## config.mk

```make
export PLATFORM = asap7
export DESIGN_NAME = vdcmul_acc_flat
export DESIGN_NICKNAME = d
export VERILOG_FILES = /design/src/rtl/vdcmul_pkg.sv /design/src/rtl/vdcmul_acc_if.sv /design/src/rtl/vdcmul_acc_add.sv /design/src/rtl/vdcmul_acc.sv /design/src/flat_wrapper.sv
export SDC_FILE = /design/constraint.sdc
export NUM_CORES = 1
export LEC_CHECK = 0
export BUFFER_PORTS_ARGS = -buffer_cell BUFx2_ASAP7_75t_R
export CAP_MARGIN = 20
export CORE_MARGIN = 2
export CORE_UTILIZATION = 41
export CORNER = BC
export DETAILED_ROUTE_END_ITERATION = 8
export GPL_TIMING_DRIVEN = 0
export PLACE_DENSITY = 0.61
export SYNTH_ARGS = -nofsm -noshare
export SYNTH_HDL_FRONTEND = slang
export SYNTH_SLANG_ARGS = --single-unit
```

## constraint.sdc

```tcl
# times in ps, capacitances in fF
create_clock -name clk -period 350 [get_ports clk]
set_input_delay 52.5 -clock clk [delete_from_list [all_inputs] [get_ports clk]]
set_output_delay 52.5 -clock clk [all_outputs]
set_load 1 [all_outputs]
```

## src/rtl/vdcmul_pkg.sv

```systemverilog
// vdcmul_pkg: shared state encoding and default sizing for the vdcmul_acc
// product accumulator.
package vdcmul_pkg;

  localparam int ACC_W_DEF     = 12;
  localparam int MAX_TERMS_DEF = 16;

  typedef enum logic [1:0] {
    IDLE = 2'd0,
    ACC  = 2'd1,
    DONE = 2'd2
  } state_t;

  // Width needed to hold a product count from 0 up to max_terms inclusive.
  function automatic int cnt_w(input int max_terms);
    return $clog2(max_terms + 1);
  endfunction

endpackage

```

## src/rtl/vdcmul_acc_if.sv

```systemverilog
// vdcmul_acc_if: product input stream plus group-result output stream.
// master = upstream/downstream side, slave = the accumulator.
interface vdcmul_acc_if
  import vdcmul_pkg::*;
#(
  parameter int ACC_W     = ACC_W_DEF,
  parameter int MAX_TERMS = MAX_TERMS_DEF
) ();

  localparam int CNT_W = cnt_w(MAX_TERMS);

  logic             in_valid;
  logic             in_ready;
  logic [7:0]       in_prod;
  logic             in_last;
  logic             out_valid;
  logic             out_ready;
  logic [ACC_W-1:0] out_sum;
  logic [CNT_W-1:0] out_count;
  logic             out_ovf;

  modport master (
    output in_valid, in_prod, in_last, out_ready,
    input  in_ready, out_valid, out_sum, out_count, out_ovf
  );

  modport slave (
    input  in_valid, in_prod, in_last, out_ready,
    output in_ready, out_valid, out_sum, out_count, out_ovf
  );

endinterface

```

## src/rtl/vdcmul_acc_add.sv

```systemverilog
// vdcmul_acc_add: combinational ACC_W+1 bit unsigned adder for the running
// sum. The MSB of the wide sum is the carry-out. With VDCMUL_ACC_SATURATE_EN
// defined, a carry forces the result to all-ones; otherwise it wraps.
module vdcmul_acc_add
  import vdcmul_pkg::*;
#(
  parameter int ACC_W = ACC_W_DEF
) (
  input  logic [ACC_W-1:0] i_acc,
  input  logic [7:0]       i_prod,
  output logic [ACC_W-1:0] o_sum,
  output logic             o_carry
);

  logic [ACC_W:0] w_full;

  assign w_full  = {1'b0, i_acc} + {{(ACC_W - 7){1'b0}}, i_prod};
  assign o_carry = w_full[ACC_W];

`ifdef VDCMUL_ACC_SATURATE_EN
  assign o_sum = o_carry ? {ACC_W{1'b1}} : w_full[ACC_W-1:0];
`else
  assign o_sum = w_full[ACC_W-1:0];
`endif

endmodule

```

## src/rtl/vdcmul_acc.sv

```systemverilog
// vdcmul_acc: groups unsigned 8-bit products into sums. A group closes on
// in_last or when MAX_TERMS products have been taken; the result is held
// until the downstream handshake. Optional macro: VDCMUL_ACC_SATURATE_EN
// (saturate the sum on overflow instead of wrapping).
//
// state | meaning
// IDLE  | no partial sum, next beat starts a group
// ACC   | partial sum held, more beats expected
// DONE  | result held on the output, input stalled
module vdcmul_acc
  import vdcmul_pkg::*;
#(
  parameter int ACC_W     = ACC_W_DEF,
  parameter int MAX_TERMS = MAX_TERMS_DEF
) (
  input  logic         clk,
  input  logic         rst_n,
  vdcmul_acc_if.slave  bus
);

  localparam int CNT_W = cnt_w(MAX_TERMS);

  state_t           r_state;
  state_t           w_state_nxt;
  logic [ACC_W-1:0] r_acc;
  logic [CNT_W-1:0] r_count;
  logic             r_ovf;

  logic             w_in_ready;
  logic             w_accept;
  logic [CNT_W-1:0] w_count_nxt;
  logic             w_close;
  logic [ACC_W-1:0] w_add_sum;
  logic             w_add_carry;

  assign w_in_ready  = (r_state != DONE);
  assign w_accept    = bus.in_valid && w_in_ready;
  assign w_count_nxt = (r_state == IDLE) ? CNT_W'(1) : r_count + CNT_W'(1);
  assign w_close     = bus.in_last || (w_count_nxt == CNT_W'(MAX_TERMS));

  vdcmul_acc_add #(.ACC_W(ACC_W)) u_add (
    .i_acc   (r_acc),
    .i_prod  (bus.in_prod),
    .o_sum   (w_add_sum),
    .o_carry (w_add_carry)
  );

  // State register.
  always_ff @(posedge clk or negedge rst_n) begin
    if (!rst_n) r_state <= IDLE;
    else        r_state <= w_state_nxt;
  end

  // Next-state logic: close on last/full, release on output handshake.
  always_comb begin
    w_state_nxt = r_state;
    case (r_state)
      IDLE, ACC: if (w_accept) w_state_nxt = w_close ? DONE : ACC;
      DONE:      if (bus.out_ready) w_state_nxt = IDLE;
      default:   w_state_nxt = IDLE;
    endcase
  end

  // Sum, count and sticky overflow; a new group restarts from the first beat.
  always_ff @(posedge clk or negedge rst_n) begin
    if (!rst_n) begin
      r_acc   <= '0;
      r_count <= '0;
      r_ovf   <= 1'b0;
    end else if (w_accept) begin
      r_count <= w_count_nxt;
      if (r_state == IDLE) begin
        r_acc <= ACC_W'(bus.in_prod);
        r_ovf <= 1'b0;
      end else begin
        r_acc <= w_add_sum;
        r_ovf <= r_ovf | w_add_carry;
      end
    end
  end

  assign bus.in_ready  = w_in_ready;
  assign bus.out_valid = (r_state == DONE);
  assign bus.out_sum   = r_acc;
  assign bus.out_count = r_count;
  assign bus.out_ovf   = r_ovf;

endmodule

```

## src/flat_wrapper.sv

```systemverilog
// flat-port wrapper written by rule: the top's interface ports become plain ports
module vdcmul_acc_flat import vdcmul_pkg::*;
#(
  parameter int ACC_W     = ACC_W_DEF,
  parameter int MAX_TERMS = MAX_TERMS_DEF
)
  (clk, rst_n, bus_in_valid, bus_in_prod, bus_in_last, bus_out_ready, bus_in_ready, bus_out_valid, bus_out_sum, bus_out_count, bus_out_ovf);
  vdcmul_acc_if #(.ACC_W(ACC_W), .MAX_TERMS(MAX_TERMS)) bus_i ();
  input  logic clk;
  input  logic rst_n;
  input wire logic [$bits(bus_i.in_valid)-1:0] bus_in_valid;
  input wire logic [$bits(bus_i.in_prod)-1:0] bus_in_prod;
  input wire logic [$bits(bus_i.in_last)-1:0] bus_in_last;
  input wire logic [$bits(bus_i.out_ready)-1:0] bus_out_ready;
  output wire logic [$bits(bus_i.in_ready)-1:0] bus_in_ready;
  output wire logic [$bits(bus_i.out_valid)-1:0] bus_out_valid;
  output wire logic [$bits(bus_i.out_sum)-1:0] bus_out_sum;
  output wire logic [$bits(bus_i.out_count)-1:0] bus_out_count;
  output wire logic [$bits(bus_i.out_ovf)-1:0] bus_out_ovf;
  assign bus_i.in_valid = bus_in_valid;
  assign bus_i.in_prod = bus_in_prod;
  assign bus_i.in_last = bus_in_last;
  assign bus_i.out_ready = bus_out_ready;
  assign bus_in_ready = bus_i.in_ready;
  assign bus_out_valid = bus_i.out_valid;
  assign bus_out_sum = bus_i.out_sum;
  assign bus_out_count = bus_i.out_count;
  assign bus_out_ovf = bus_i.out_ovf;
  vdcmul_acc #(.ACC_W(ACC_W), .MAX_TERMS(MAX_TERMS)) u_core (.clk(clk), .rst_n(rst_n), .bus(bus_i));
endmodule
```

; ---- Word level (Yosys, flattened, before mapping)
; Cells that the tools add are included.
[classes]
eq_ne = 6
n_reduce_logical = 5
muxes = 7
bitwise = 1
addsub = 2
[ops]
columns = operator, count
row1 = adder 12 x 8 -> 13 bit, 1
row2 = 2-to-1 mux 12 bit, 1
row3 = 2-to-1 mux 2 bit, 3
row4 = "adder 5 x 1 -> 5 bit, second input constant", 1
row5 = "== test 5 bit, second input constant", 1
row6 = 2-to-1 mux 5 bit, 1
row7 = "inequality test 2 bit, second input constant", 2
row8 = one-hot mux 2 bit (2 select lines), 1
row9 = "== test 2 x 1 -> 1 bit, second input constant", 1
row10 = "== test 2 bit, second input constant", 1
row11 = logical NOT 2 bit, 1
row12 = "inequality test 2 x 1 -> 1 bit, second input constant", 1
row13 = AND reduction 2 bit, 1
row14 = OR reduction 2 bit, 1
row15 = logical AND 1 bit, 1
row16 = logical OR 1 bit, 1
row17 = 2-to-1 mux 1 bit, 1
row18 = OR 1 bit, 1
[totals]
ff_bits = 20

; ---- Logic depth before layout (Yosys ltp)
; Gate-level depths: netlist (run 1).
[depth]
word_depth = 7
depth_mapped = 10
ltp_nobuf = 10

; ---- Cells and area by module
; Synthesis (run 1) repeated with hierarchy kept, for this count alone.
[unflattened]
cells_unflattened = 178
hier_area_um2 = 23.707
[modules_own_cells]
columns = module, instances, seq_area_each_um2, cells_per_inst, area_per_inst_um2
row1 = vdcmul_acc, 1, 7.582, 103, 14.755
row2 = vdcmul_acc_add, 1, 0.000, 75, 8.952

; ---- Worst setup path after synthesis (run 1)
; No wires, ideal clock.
[synth_timing]
path_type = register to register
from = register u_core.r_acc[0] (netlist: u_core.bus.out_sum[0])
to = register u_core.r_acc[4] (netlist: u_core.bus.out_sum[4])
required_ps = 335.4
t_arrival_ps = 213.3
stages_incl_launch_ff = 11
setup_ps = 14.6
slack_ps = 122.0
path_buffers = 0
period_less_slack_ps = 228.0
path_cell_list = DFFASRHQNx1 -> INVx1 -> AND2x2 -> FAx1 -> INVx1 -> MAJx2 -> MAJx2 -> NAND2x1 -> AND4x1 -> OA21x2 -> OR3x1
[synth_via]
elab_chain_cells = 2
[synth_lines]
columns = element, line_no
row1 = from (decl), vdcmul_acc.sv:25  ; logic [ACC_W-1:0] r_acc;
row2 = from (signal assigned), vdcmul_acc.sv:73  ; r_acc <= ACC_W'(bus.in_prod);
row3 = from (signal assigned), vdcmul_acc.sv:76  ; r_acc <= w_add_sum;
row4 = adder 12 x 8 -> 13 bit, vdcmul_acc_add.sv:17  ; assign w_full = {1'b0, i_acc} + {{(ACC_W - 7){1'b0}}, i_prod};
row5 = 2-to-1 mux 12 bit, vdcmul_acc.sv:72  ; if (r_state == IDLE) begin
; No other way between the ends.
; A chain may end at the register's enable or synchronous reset.

; ---- Worst setup path after layout (run 1)
[layout_timing]
from = register u_core.r_acc[0] (netlist: u_core.bus.out_sum[0])
to = register u_core.r_acc[9] (netlist: u_core.bus.out_sum[9])
; Same word-level chain as after synthesis.

==> flow_metrics.env, run 1 <==
export IMPL_r2r_cells=10
export IMPL_p_sw_frac=0.424
export IMPL_overflow=0
export IMPL_insertion_delay_ps=35
export IMPL_num_io_pins=33
export IMPL_fmax_ghz=4.07
export IMPL_power_leakage_nw=15.0
export IMPL_maxCapViolCount=0
export IMPL_finClkSkew_ps=2.69
export IMPL_synthArstFlopShare=1.00
export IMPL_p_switching_mw=0.217
export IMPL_wl_um=489
export IMPL_drt_pass1_iterations=3
export IMPL_final_layout_size_suffix_gt1_frac=0.384
export IMPL_design_area_um2=28.0
export IMPL_finalCriticalPeriod_ps=246
export IMPL_place_congestion=0.538
export IMPL_wl_m4_um=43
export IMPL_reg2reg_slack_ps=104
export IMPL_grt_pass1_vias=1652
export IMPL_dr_first_iter_drc_count=45
export IMPL_fin_setup_tns_ps=0
export IMPL_rsz0062_at_grt="no"
export IMPL_fill_cells=324
export IMPL_cp_max_fo=4
export IMPL_slew_headroom=0.780
export IMPL_internal_power_mw=0.295
export IMPL_setup_viol=0
export IMPL_tritoncts="done"
export IMPL_htree_num_levels=1
export IMPL_start_util=0.428
export IMPL_fin_crit_sh=0.703
export IMPL_dp_hpwl_um=384
export IMPL_p_clk_frac=0.084
export IMPL_cts_resized=0
export IMPL_clock_sinks=20
export IMPL_port_buffers=30
export IMPL_synthToLayoutAreaGrowth_pct=21.2
export IMPL_grt_first_pass_wirelength_um=793
export IMPL_layout_nets=257
export IMPL_clkTransAtPathRegs_ps=28
export IMPL_pwr_share_seq=0.295
export IMPL_ant_nets=0
export IMPL_die_area_um2=132
export IMPL_worst_slew_pin_slew_ps=70.3
export IMPL_grtUsageTotal=0.0450
export IMPL_ctsHoldBuffers=0
export IMPL_required_ps=374
export IMPL_vias=1804
export IMPL_wl_m2_um=199
export IMPL_startpoint_type="flip-flop"
export IMPL_status="finished, final reports clean"
export IMPL_clockBufferDepth=2
export IMPL_postCtsSetupBuffers=0
export IMPL_die_y_um=11.5
export IMPL_max_vdd_ir_drop_uv=2430
export IMPL_routedWlPerCell_um=1.65
export IMPL_fp_coreArea_um2=53.9
export IMPL_ys_flop_type="DFFASRHQNx1"
export IMPL_p_per_area_nw_per_um2=18300
export IMPL_end_kind="flip-flop"
export IMPL_fin_util=0.519
export IMPL_placed_area_um2=27.7
export IMPL_syn_area_per_cell_um2=0.122
export IMPL_share_comb_of_total_power=0.621
export IMPL_final_common_cell="BUFx2"
export IMPL_grt_max_degree=21
export IMPL_num_antenna_cells=0
export IMPL_mostFrequentLayoutCells="BUFx2, INVx1, DFFASRHQNx1, TIEHIx1"
export IMPL_finalHoldViolations=0
export IMPL_synth_seq_cells=20
export IMPL_cts_buffers=3
export IMPL_route_detailed_drc=0
export IMPL_fin_total_pwr_mw=0.513
export IMPL_chipWidth_um=11.5
export IMPL_crit_arrival_ps=270
export IMPL_rows=27
export IMPL_cts_root_buf="BUFx2"
export IMPL_hp_class="primary input to asynchronous set/reset pin"
export IMPL_slew_violations=0
export IMPL_synth_seq_area_share=0.328
export IMPL_worst_setup_path_type="flip-flop to flip-flop"
export IMPL_syn_instance_count=189
export IMPL_yosysUniqueCellTypes=37
export IMPL_synth_area_um2=23.1
export IMPL_wl_m3_um=231
export IMPL_avgViaCountPerCell=6.09
export IMPL_ys_warn_count=1
==> path summary, 6_finish.rpt <==
path | to | start
setup / recovery | u_core.bus.out_sum[9] | u_core.bus.out_sum[0]
hold / removal | u_core.bus.out_sum[5] | rst_n
setup reg to reg | u_core.bus.out_sum[9] | u_core.bus.out_sum[0]
hold reg to reg | u_core.bus.out_count[3] | u_core.bus.out_count[3]
max in group asynchronous | u_core.bus.out_sum[8] | rst_n
min in group clk | u_core.r_state[1] | bus_out_ready
==> critical path, cell delays in order, from the launching register on <==
cell and delay, ps:
DFFASRHQNx1 51, INVx1 10, AND2x2 18, FAx1 23, INVx1 18, MAJx2 28, OAI21x1 13, AOI22x1 15
NAND2x1 18, XNOR2x2 23, AND2x2 14
==> power groups by stage <==
stage	registers [mW]	clock network (mW)	logic [mW]
after floorplan	0.149	0	0.261
after global placement	0.153	0	0.320
after detailed placement	0.154	0	0.320
after CTS	0.151	0.0442	0.321
after global routing	0.153	0.0473	0.336
final	0.151	0.0429	0.318
==> Yosys cell counts, types with 3 or more instances <==
| cell type | number | area [um2] |
|---|---|---|
| AND2x2 | 15 | 1.31 |
| AND3x1 | 15 | 1.31 |
| AO21x1 | 15 | 1.31 |
| AO32x1 | 4 | 0.467 |
| AOI21x1 | 4 | 0.467 |
| AOI22x1 | 3 | 0.437 |
| BUFx2 | 3 | 0.219 |
| DFFASRHQNx1 | 20 | 7.58 |
| INVx1 | 26 | 1.14 |
| INVx2 | 5 | 0.292 |
| NAND2x1 | 14 | 1.22 |
| NOR2x1 | 3 | 0.262 |
| OA211x2 | 7 | 0.816 |
| OA21x2 | 7 | 0.714 |
| OAI21x1 | 6 | 0.700 |
| OR3x1 | 10 | 0.875 |
| XNOR2x2 | 5 | 0.802 |
==> sequential cells by signal, summed over array words and instances, names as in the netlist <==
register / count
u_core.bus.out_count: 5
u_core.bus.out_ovf: 1
u_core.bus.out_sum: 12
u_core.r_state: 2
==> per-stage QoR <==
stage / hold WS, ps / setup WS [ps] / std cells
final: 21.4 / 104 / 296
after global routing: 20.4 / 97.5 / 296
after CTS: 22.0 / 106 / 296
after detailed placement: 41.5 / 102 / 292
after global placement: 41.2 / 102 / 292
after floorplan: 35.6 / 122 / 208
==> layer usage <==
layer | track usage | share of wire | up-vias
M1 | - | - | 725
M2 | 0.0991 | 0.41 | 986
M3 | 0.0878 | 0.47 | 74
M4 | 0.0196 | 0.088 | 19
M5 | 0.0125 | 0.031 | 0
M6 | 0 | 0 | 0
M7 | 0 | 0 | -
==> area by class of cell <==
class / count / area, um2 / area share
clock inverter: 1 / 0.0729 / 0.00261
clock buffer: 3 / 0.219 / 0.00782
buffer: 7 / 0.714 / 0.0255
sequential: 20 / 7.58 / 0.271
tap: 54 / 1.57 / 0.0563
timing repair buffer: 30 / 2.19 / 0.0782
multi-input combinational: 127 / 13.1 / 0.468
tie: 20 / 0.875 / 0.0313
inverter: 34 / 1.66 / 0.0594
==> cells by family (layout without fill, tap and decap cells) <==
kind of cell | after synthesis | count (layout) | synth area share
AOI/OAI and AO/OA | 51 | 51 | 0.244
adders and majority gates | 3 | 3 | 0.0202
xor gates and xnor gates | 5 | 5 | 0.0347
buffers and inverters | 41 | 75 | 0.103
and+or+nand+nor | 68 | 68 | 0.267
DFF | 20 | 20 | 0.328
other | 1 | 20 | 0.00190
Note: power is estimated with default switching activity, not from simulation.
==> inputs of run 2 (changes only) <==
--- a/config.mk
+++ b/config.mk
@@ -5,6 +5,7 @@
 export SDC_FILE = /design/constraint.sdc
 export NUM_CORES = 1
 export LEC_CHECK = 0
+export ABC_AREA = 1
 export BUFFER_PORTS_ARGS = -buffer_cell BUFx2_ASAP7_75t_R
 export CAP_MARGIN = 20
 export CORE_MARGIN = 2
@@ -12,7 +13,7 @@
 export CORNER = BC
 export DETAILED_ROUTE_END_ITERATION = 8
 export GPL_TIMING_DRIVEN = 0
-export PLACE_DENSITY = 0.61
+export PLACE_DENSITY = 0.63
 export SYNTH_ARGS = -nofsm -noshare
 export SYNTH_HDL_FRONTEND = slang
 export SYNTH_SLANG_ARGS = --single-unit
==> constraint.sdc (replaced) <==
# times in ps, capacitances in fF
create_clock -name clk -period 200 [get_ports clk]
set_input_delay 30 -clock clk [delete_from_list [all_inputs] [get_ports clk]]
set_output_delay 30 -clock clk [all_outputs]
set_load 1 [all_outputs]
==> run 2 against run 1 <==
Against the previous run: the flow now finishes with violations (setup timing); clock skew rose by 0.48 ps; critical path type unchanged; combinational power rose by 64%; critical endpoint unchanged; die area is 1.8% higher; sequential power increased by 50%.
==> flow_metrics.env, run 2 <==
export IMPL_die_area_um2=135
export IMPL_ys_warn_count=1
export IMPL_cp_max_fo=4
export IMPL_dp_hpwl_um=377
export IMPL_dr_first_iter_drc_count=31
export IMPL_clockBufferDepth=2
export IMPL_grt_max_degree=21
export IMPL_synth_seq_area_share=0.320
export IMPL_setup_viol=1
export IMPL_worst_slew_pin_slew_ps=67.6
export IMPL_synth_seq_cells=20
export IMPL_r2r_end="u_core.bus.out_sum[9]"
export IMPL_maxCapViolCount=0
export IMPL_reg2reg_slack_ps=-0.3
export IMPL_holdWs_ps=6.28
export IMPL_cts_buffers=3
export IMPL_min_to="u_core.r_state[1]"
export IMPL_required_ps=226
export IMPL_cts_root_buf="BUFx2"
export IMPL_drt_pass1_iterations=3
export IMPL_layout_nets=265
export IMPL_routedWlPerCell_um=1.56
export IMPL_mostFrequentLayoutCells="BUFx2, INVx1, NOR2x1"
export IMPL_fp_coreArea_um2=54.7
export IMPL_finalCriticalPeriod_ps=200
export IMPL_rsz0062_at_grt="yes"
export IMPL_grt_pass1_vias=1666
export IMPL_fin_total_pwr_mw=0.825
export IMPL_worst_setup_path_type="flip-flop to flip-flop"
export IMPL_synthArstFlopShare=1.00
export IMPL_dp_cells=290
export IMPL_overflow=0
export IMPL_clock_sinks=20
export IMPL_grt_first_pass_wirelength_um=767
export IMPL_ys_flop_type="DFFASRHQNx1"
export IMPL_placed_area_um2=28.4
export IMPL_start_util=0.434
export IMPL_power_leakage_nw=15.4
export IMPL_slew_headroom=0.789
export IMPL_finClkSkew_ps=3.17
export IMPL_final_common_cell="BUFx2"
export IMPL_fin_util=0.540
export IMPL_route_detailed_drc=0
export IMPL_crit_arrival_ps=226
export IMPL_final_layout_size_suffix_gt1_frac=0.364
export IMPL_yosysTopAreaCellShare=0.320
export IMPL_p_per_area_nw_per_um2=27900
export IMPL_fin_crit_sh=1.00
export IMPL_syn_instance_count=186
export IMPL_finalHoldViolations=0
export IMPL_dp_slack_ps=-10.8
export IMPL_max_vdd_ir_drop_uv=4100
export IMPL_fmax_ghz=4.99
export IMPL_syn_area_per_cell_um2=0.128
export IMPL_rows=27
export IMPL_end_kind="flip-flop"
export IMPL_slew_violations=0
export IMPL_hp_class="primary input to flip-flop"
export IMPL_yosysMostFrequentCell="INVx1"
export IMPL_grtUsageTotal=0.0432
export IMPL_design_area_um2=29.5
export IMPL_status="finished, violations left"
export IMPL_num_antenna_cells=0
export IMPL_tritoncts="done"
export IMPL_r2r_start="u_core.bus.out_sum[0]"
export IMPL_insertion_delay_ps=36
export IMPL_synth_top_cells_by_area="DFFASRHQNx1, NOR2x1, AO21x1, NAND2x1, OAI21x1"
export IMPL_worstHoldStart="bus_in_last"
export IMPL_cts_resized=0
export IMPL_htree_num_levels=1
export IMPL_violations="setup timing"
export IMPL_synthToLayoutAreaGrowth_pct=24.5
export IMPL_place_congestion=0.545
export IMPL_fin_ws_ps=-0.265
export IMPL_fin_cells=304
export IMPL_clkTransAtPathRegs_ps=30
export IMPL_fin_setup_tns_ps=-0.265
export IMPL_ys_top_cells_by_count="INVx1, NOR2x1, DFFASRHQNx1, AO21x1, NAND2x1"
export IMPL_wl_um=473
export IMPL_startpoint_type="flip-flop"
export IMPL_yosys_area_top_type="DFFASRHQNx1"
export IMPL_vias=1728
export IMPL_synth_area_um2=23.7
export IMPL_die_y_um=11.6
export IMPL_num_io_pins=33
export IMPL_ant_nets=0
export IMPL_port_buffers=31
export IMPL_largest_register_ffs=12
export IMPL_yosysUniqueCellTypes=33
export IMPL_avgViaCountPerCell=5.68
export IMPL_chipWidth_um=11.6
export IMPL_r2r_cells=11
export IMPL_hold_depth=3
## run 2: cell types whose count changed in the layout (fill, tap and decap cells not counted), sizes merged, moves of 4 or more
cell   previous run  this run
NOR2              3        25
NAND2            14        20
AND3             16         9
OA211             7         1
XOR2              0         8
BUF              40        47
OAI21             6        11
AND2             16         7
AOI21             4         8
OR3              12         0
OA21              7         2
AO32              4         0
## run 2: kinds of logic after synthesis
| group | share of synthesized area |
|---|---|
| AOI/OAI and AO/OA | 0.219 |
| xor gates and xnor gates | 0.103 |
| adders and majority gates | 0.00860 |
| buffers and inverters | 0.0873 |
| DFF | 0.320 |
| other | 0.00184 |
| and+or+nand+nor | 0.261 |
## run 2: timing repair
item,in CTS,in global routing
setup endpoints to repair,5,6
setup buffers,5,3
hold buffers,2,0
endpoints found under the hold margin,4,0
pin swaps,7,9
## run 2: final cells by class
| type | count | area (um2) |
|---|---|---|
| plain buffers | 3 | 0.292 |
| clock buffers | 3 | 0.219 |
| clock inverters | 1 | 0.0729 |
| fillers | 337 | 25.2 |
| inverters | 36 | 1.79 |
| multi-input cells | 126 | 14.0 |
| flip-flops and latches | 20 | 7.58 |
| well taps | 54 | 1.57 |
| tie cells | 20 | 0.875 |
| repair buffers | 41 | 3.11 |
## run 2: critical path, cell delays in order (launching register included)
cell	delay [ps]
DFFASRHQNx1	50
NOR2x1	16
FAx1	16
INVx1	13
NAND2x1	10
AOI21x1	20
NAND2x2	9
NAND2x2	13
NAND2x2	12
NOR2x2	10
NOR2x1	9
NOR2x1	8
## run 2: where the power goes
part	switching [mW]	internal, mW	total, mW
combinational	0.257	0.263	0.520
clock	0.0542	0.0234	0.0776
sequential	0.0521	0.175	0.227
total	0.363	0.461	0.825
## run 2: how the worst max path moves through the flow
stage | from | endpoint | slack [ps] | depth (start not counted)
after detailed placement | u_core.bus.out_sum[0] | u_core.bus.out_sum[9] | -11 | 11
after global placement | u_core.bus.out_sum[0] | u_core.bus.out_sum[9] | -11 | 11
final | u_core.bus.out_sum[0] | u_core.bus.out_sum[9] | -0.3 | 11
after CTS | u_core.bus.out_sum[0] | u_core.bus.out_sum[9] | -3 | 11
after global routing | u_core.bus.out_sum[0] | u_core.bus.out_sum[9] | -13 | 11
after floorplan | u_core.bus.out_sum[1] | u_core.bus.out_sum[9] | 3 | 11
## run 2: per-layer routing
| metal | track usage | wire length, um | share of wire | up-vias |
|---|---|---|---|---|
| M2 | 0.0915 | 190 | 0.40 | 947 |
| M5 | 0.0133 | 17 | 0.036 | 2 |
| M6 | 0 | 0 | 0 | 0 |
| M3 | 0.0868 | 225 | 0.48 | 67 |
| M4 | 0.0188 | 41 | 0.087 | 24 |
| M1 | - | - | - | 688 |
| M7 | 0 | 0 | 0 | - |
